`config.mk`:
```
export PLATFORM = asap7
export DESIGN_NAME = spi_flash_reader
export DESIGN_NICKNAME = d
export VERILOG_FILES = /design/src/rtl/spi_flash_reader.sv
export SDC_FILE = /design/constraint.sdc
export NUM_CORES = 1
export LEC_CHECK = 0
export BUFFER_PORTS_ARGS = -buffer_cell BUFx2_ASAP7_75t_R
export CAP_MARGIN = 20
export CORE_MARGIN = 1
export CORE_UTILIZATION = 41
export CORNER = BC
export DETAILED_ROUTE_END_ITERATION = 12
export SYNTH_ARGS = -nofsm -noshare
export SYNTH_HDL_FRONTEND = slang
export SYNTH_SLANG_ARGS = --single-unit
```
`constraint.sdc`:
```
# times in ps, capacitances in fF
create_clock -name wb_clk_i -period 370 [get_ports wb_clk_i]
set_clock_uncertainty 20 [all_clocks]
set_input_delay 18.5 -clock wb_clk_i [delete_from_list [all_inputs] [get_ports wb_clk_i]]
set_output_delay 18.5 -clock wb_clk_i [all_outputs]
set_load 1 [all_outputs]
```
`src/rtl/spi_flash_reader.sv`:
```
// SPI mode-0 master issuing READ (0x03) + 24-bit address to the boot flash,
// streaming returned bytes through a single-register valid/ready port.
module spi_flash_reader #(
  parameter int CLK_DIV  = 2,
  parameter int CSB_IDLE = 4,
  parameter int LEN_W    = 16
) (
  input  logic             wb_clk_i,
  input  logic             wb_rst_i,
  input  logic             start,
  input  logic [23:0]      addr,
  input  logic [LEN_W-1:0] len,
  output logic             busy,
  output logic             done,
  output logic [7:0]       rd_data,
  output logic             rd_valid,
  input  logic             rd_ready,
  output logic             flash_csb,
  output logic             flash_clk,
  output logic             flash_io0,
  input  logic             flash_io1
);

  localparam int DW = (CLK_DIV > 1) ? $clog2(CLK_DIV) : 1;
  localparam int GW = (CSB_IDLE > 1) ? $clog2(CSB_IDLE) : 1;
  localparam logic [DW-1:0] DIV_LAST = DW'(CLK_DIV - 1);
  localparam logic [GW-1:0] GAP_LAST = GW'(CSB_IDLE - 1);

  typedef enum logic [2:0] {
    IDLE, CMD, ADDR, DATA, HOLD, FINISH, GAP
  } state_t;

  state_t           state_q, state_d;
  logic [DW-1:0]    div_q, div_d;
  logic [4:0]       bit_q, bit_d;
  logic [LEN_W-1:0] cnt_q, cnt_d;
  logic [31:0]      sho_q, sho_d;
  logic [6:0]       shi_q, shi_d;
  logic [GW-1:0]    gap_q, gap_d;
  logic             clk_q, clk_d;
  logic             csb_q, csb_d;
  logic             io0_q, io0_d;
  logic             busy_q, busy_d;
  logic             done_q, done_d;
  logic [7:0]       data_q, data_d;
  logic             valid_q, valid_d;
  logic             tick, rise_ok, rise;

  assign tick    = (div_q == DIV_LAST);
  // Output register can take a new byte this cycle
  assign rise_ok = ~valid_q | rd_ready;

  always_ff @(posedge wb_clk_i or posedge wb_rst_i) begin
    if (wb_rst_i) begin
      state_q <= IDLE;
      div_q   <= '0;
      bit_q   <= '0;
      cnt_q   <= '0;
      sho_q   <= '0;
      shi_q   <= '0;
      gap_q   <= GAP_LAST;
      clk_q   <= 1'b0;
      csb_q   <= 1'b1;
      io0_q   <= 1'b0;
      busy_q  <= 1'b0;
      done_q  <= 1'b0;
      data_q  <= '0;
      valid_q <= 1'b0;
    end else begin
      state_q <= state_d;
      div_q   <= div_d;
      bit_q   <= bit_d;
      cnt_q   <= cnt_d;
      sho_q   <= sho_d;
      shi_q   <= shi_d;
      gap_q   <= gap_d;
      clk_q   <= clk_d;
      csb_q   <= csb_d;
      io0_q   <= io0_d;
      busy_q  <= busy_d;
      done_q  <= done_d;
      data_q  <= data_d;
      valid_q <= valid_d;
    end
  end

  always_comb begin
    state_d = state_q;
    div_d   = div_q;
    bit_d   = bit_q;
    cnt_d   = cnt_q;
    sho_d   = sho_q;
    shi_d   = shi_q;
    gap_d   = gap_q;
    clk_d   = clk_q;
    csb_d   = csb_q;
    io0_d   = io0_q;
    busy_d  = busy_q;
    done_d  = 1'b0;
    data_d  = data_q;
    valid_d = valid_q & ~rd_ready;
    rise    = 1'b0;
    unique case (state_q)
      IDLE: begin
        if (start && !done_q) begin
          if (len != '0) begin
            cnt_d   = len;
            sho_d   = {8'h03, addr};
            io0_d   = 1'b0;
            bit_d   = '0;
            div_d   = '0;
            clk_d   = 1'b0;
            csb_d   = 1'b0;
            busy_d  = 1'b1;
            state_d = CMD;
          end else begin
            done_d = 1'b1;
          end
        end
      end
      CMD, ADDR: begin
        div_d = tick ? '0 : div_q + 1'b1;
        if (tick) begin
          if (!clk_q) begin
            clk_d = 1'b1;
          end else begin
            clk_d = 1'b0;
            bit_d = bit_q + 5'd1;
            sho_d = {sho_q[30:0], 1'b0};
            io0_d = sho_q[30];
            if (bit_q == 5'd7) state_d = ADDR;
            if (bit_q == 5'd31) begin
              io0_d   = 1'b0;
              state_d = DATA;
            end
          end
        end
      end
      DATA: begin
        div_d = tick ? '0 : div_q + 1'b1;
        if (tick) begin
          if (clk_q) begin
            clk_d = 1'b0;
          end else if (bit_q == 5'd7 && !rise_ok) begin
            // Park clock low until the output register drains
            state_d = HOLD;
            div_d   = div_q;
          end else begin
            rise = 1'b1;
          end
        end
      end
      HOLD: begin
        if (rise_ok) begin
          rise    = 1'b1;
          state_d = DATA;
          div_d   = '0;
        end
      end
      FINISH: begin
        if (clk_q) begin
          div_d = tick ? '0 : div_q + 1'b1;
          if (tick) clk_d = 1'b0;
        end else if (rise_ok) begin
          csb_d   = 1'b1;
          done_d  = 1'b1;
          busy_d  = 1'b0;
          gap_d   = '0;
          state_d = GAP;
        end
      end
      GAP: begin
        gap_d = gap_q + 1'b1;
        if (gap_q == GAP_LAST) state_d = IDLE;
      end
      default: state_d = IDLE;
    endcase
    if (rise) begin
      clk_d = 1'b1;
      shi_d = {shi_q[5:0], flash_io1};
      bit_d = bit_q + 5'd1;
      if (bit_q == 5'd7) begin
        bit_d   = '0;
        data_d  = {shi_q, flash_io1};
        valid_d = 1'b1;
        cnt_d   = cnt_q - LEN_W'(1);
        if (cnt_q == LEN_W'(1)) state_d = FINISH;
      end
    end
  end

  assign busy      = busy_q;
  assign done      = done_q;
  assign rd_data   = data_q;
  assign rd_valid  = valid_q;
  assign flash_csb = csb_q;
  assign flash_clk = clk_q;
  assign flash_io0 = io0_q;

endmodule

```
==> impl_metrics.yaml <==
outcome:
  run_status: "finished clean"
detailed_routing:
  drt_iter0_drc: 164
  drt-total-wl_um: 1333
  vias_per_cell: 6.444
  num_vias: 5078
  routedWlPerCell_um: 1.692
  m2_length_um: 536
  drcViolationCount: 0
  route.m4.wl_um: 107
  wl_m3_um: 652
  drtAntennaViolNets: 0
  drt_first_pass_iters: 4
setup_path:
  crit_fanout: 17
  arrival_ps: 322
  critPathCaptureType: "flip-flop"
  worstPathRequired_ps: 386
  cp-start-kind: "flip-flop"
  critical_path_class: "reg -> reg"
sta:
  rsz0062_at_grt: "false"
  fmax_mhz: 3263
  worst_slew_pin_slew_ps: 120.4
  worst_slack_ps: 63.55
  finalCriticalPeriod_ps: 306.5
  setup_tns_ps: 0
  hold_violations: 0
  finalSetupViolCount: 0
  maxSlewViolCount: 0
  slew_headroom: 0.6239
  period_share: 0.8282
cts:
  root_buffer: "BUFx4"
  clk_path_buf_depth: 2
  cts_sinks: 79
  htreeDepth: 3
  cts.reportedPaths.clkPinSlew_ps: 19
  post_cts_resized: 0
  tritoncts: "built"
  cts_made_buffers: 9
  clk-insertion-delay-late_ps: 49
logic_synthesis:
  syn_area_um2: 63.74
  synth_warnings: 1
  synth_top_area_share: 0.4698
  yosys_register_bits: 79
  ys_async_sr_fraction: 1.000
  synth_top_cell_by_area: "DFFASRHQNx1"
  synth_flop_cell: "DFFASRHQNx1"
  synth_cell_types: 39
  synth.area.top_cells: "DFFASRHQNx1 (47%), NAND2x1 (6.6%), AOI21x1 (6.4%)"
  synthCells: 434
  ys_seq_area_frac: 0.4698
  syn_avg_cell_area_um2: 0.1469
final_layout:
  finalNetCount: 738
  areaGrowthSynthToFinish_pct: 30.95
  antenna_cells: 0
  final_cell_mix: "BUFx2 (190), DFFASRHQNx1 (79), TIEHIx1 (79), NAND2x1 (48), INVx1 (39)"
  fin_util: 0.5531
  drive_gt1_frac: 0.4269
  fillCellCount: 794
  layout_commonest_cell: "BUFx2"
  instances_no_fill: 788
grt:
  grt_first_pass_wirelength_um: 2213
  grt_max_degree: 37
  grt_pass1_vias: 4783
  track_usage: 0.07977
  grt_overflow: 0
flow_run:
  maxCapViolations: 0
die:
  die_area_um2: 209.3
  die_height_um: 14.47
  core_um2: 150.9
  io_pins: 59
  die_x_um: 14.47
  start_util: 0.4224
  rows: 45
placed_design:
  gp_routability_congestion: 0.5408
  place_inst: 640
  dpl.hpwl_um: 866.5
  io_buffer_count: 58
  pre_cts_ws_ps: 83.29
pwr:
  vdd_drop_max_uv: 1822
  p_leak_nw: 48.89
  powerDensity_mw_per_mm2: 6334
worst_hold_path:
  hold_path.class: "in -> reg"
==> per-stage QoR <==
stage           power, W  hold slack (ps)  cell area [um2]
2_1_floorplan  0.0002851          -0.8856            67.16
3_3_place_gp   0.0003016            13.93            72.20
3_5_place_dp   0.0003017            14.34            72.20
4_1_cts        0.0005295         0.009867            82.67
5_1_grt        0.0005454          0.05938            83.47
6_report       0.0005287            2.304            83.47
==> cell type report <==
| class | count | area [um2] | share of cell area |
|---|---|---|---|
| Clock inverter | 5 | 0.3791 | 0.004541 |
| Tap cell | 90 | 2.624 | 0.03144 |
| Multi-Input combinational cell | 286 | 29.39 | 0.3521 |
| Sequential cell | 79 | 29.95 | 0.3588 |
| Timing Repair Buffer | 196 | 14.49 | 0.1736 |
| Tie cell | 79 | 3.455 | 0.04140 |
| Inverter | 42 | 1.910 | 0.02288 |
| Clock buffer | 11 | 1.268 | 0.01520 |
==> Yosys cell counts, drive strengths merged (10+ instances only) <==
master,count
INV,42
DFFASRHQN,79
AND2,19
OA21,21
NOR2,13
AOI21,35
AND4,12
OAI21,13
NAND2,49
AO21,30
OR3,19
OA211,26
BUF,26
AND3,10
==> metal layers <==
layer  vias to the layer above  global-route usage  part of all wire
M3                         243              0.1556              0.49
M1                        1952                   -                 -
M7                           -                   0                 0
M4                          38             0.02584             0.080
M2                        2845              0.1839              0.40
M5                           0             0.02593             0.028
M6                           0                   0                 0
==> power by group <==
| group | switching (W) | internal (W) |
|---|---|---|
| registers | 0.00000242 | 0.000249 |
| clock network | 0.000118 | 0.0000895 |
| logic | 0.0000314 | 0.0000376 |
| total | 0.000152 | 0.000376 |
==> path summary, 6_finish.rpt <==
| path | start | end | slack (ps) | cells past startpoint |
|---|---|---|---|---|
| max in group asynchronous | wb_rst_i | cnt_q[0] | 264 | 7 |
| hold / removal | addr[3] | sho_q[3] | 2 | 6 |
| min in group asynchronous | wb_rst_i | state_q[1] | 5 | 6 |
| setup reg to reg | state_q[2] | cnt_q[14] | 64 | 7 |
| hold reg to reg | sho_q[27] | sho_q[27] | 18 | 1 |
| setup / recovery | state_q[2] | cnt_q[14] | 64 | 7 |
==> worst max-delay path, cell delays in order (launching register included) <==
cell,delay [ps]
DFFASRHQNx1,73
INVx3,18
OR5x2,44
AOI21x1,45
AND3x1,39
OR3x1,17
OA211x2,19
BUFx2,13
==> timing repair <==
item	in CTS	in global routing
setup buffers	0	0
endpoints found under the hold margin	74	11
hold buffers	121	11
==> flip-flops by register name, indices dropped and copies added (netlist names) <==
name and cells:
rd_data 8, shi_q 7, flash_clk 1, cnt_q 16, flash_csb 1, state_q 3
busy 1, rd_valid 1, bit_q 5, gap_q 2, flash_io0 1, sho_q 31
done 1, div_q 1
==> cells by family (layout without fill, tap and decap cells) <==
kind of cell / after synthesis / in the layout / share of synthesized area
and+or+nand+nor: 140 / 140 / 0.2031
xor gates and xnor gates: 3 / 3 / 0.007548
DFF: 79 / 79 / 0.4698
buffers and inverters: 68 / 254 / 0.06839
other: 1 / 79 / 0.0006862
AOI/OAI and AO/OA: 143 / 143 / 0.2505
Power figures use the tool's default switching activity.
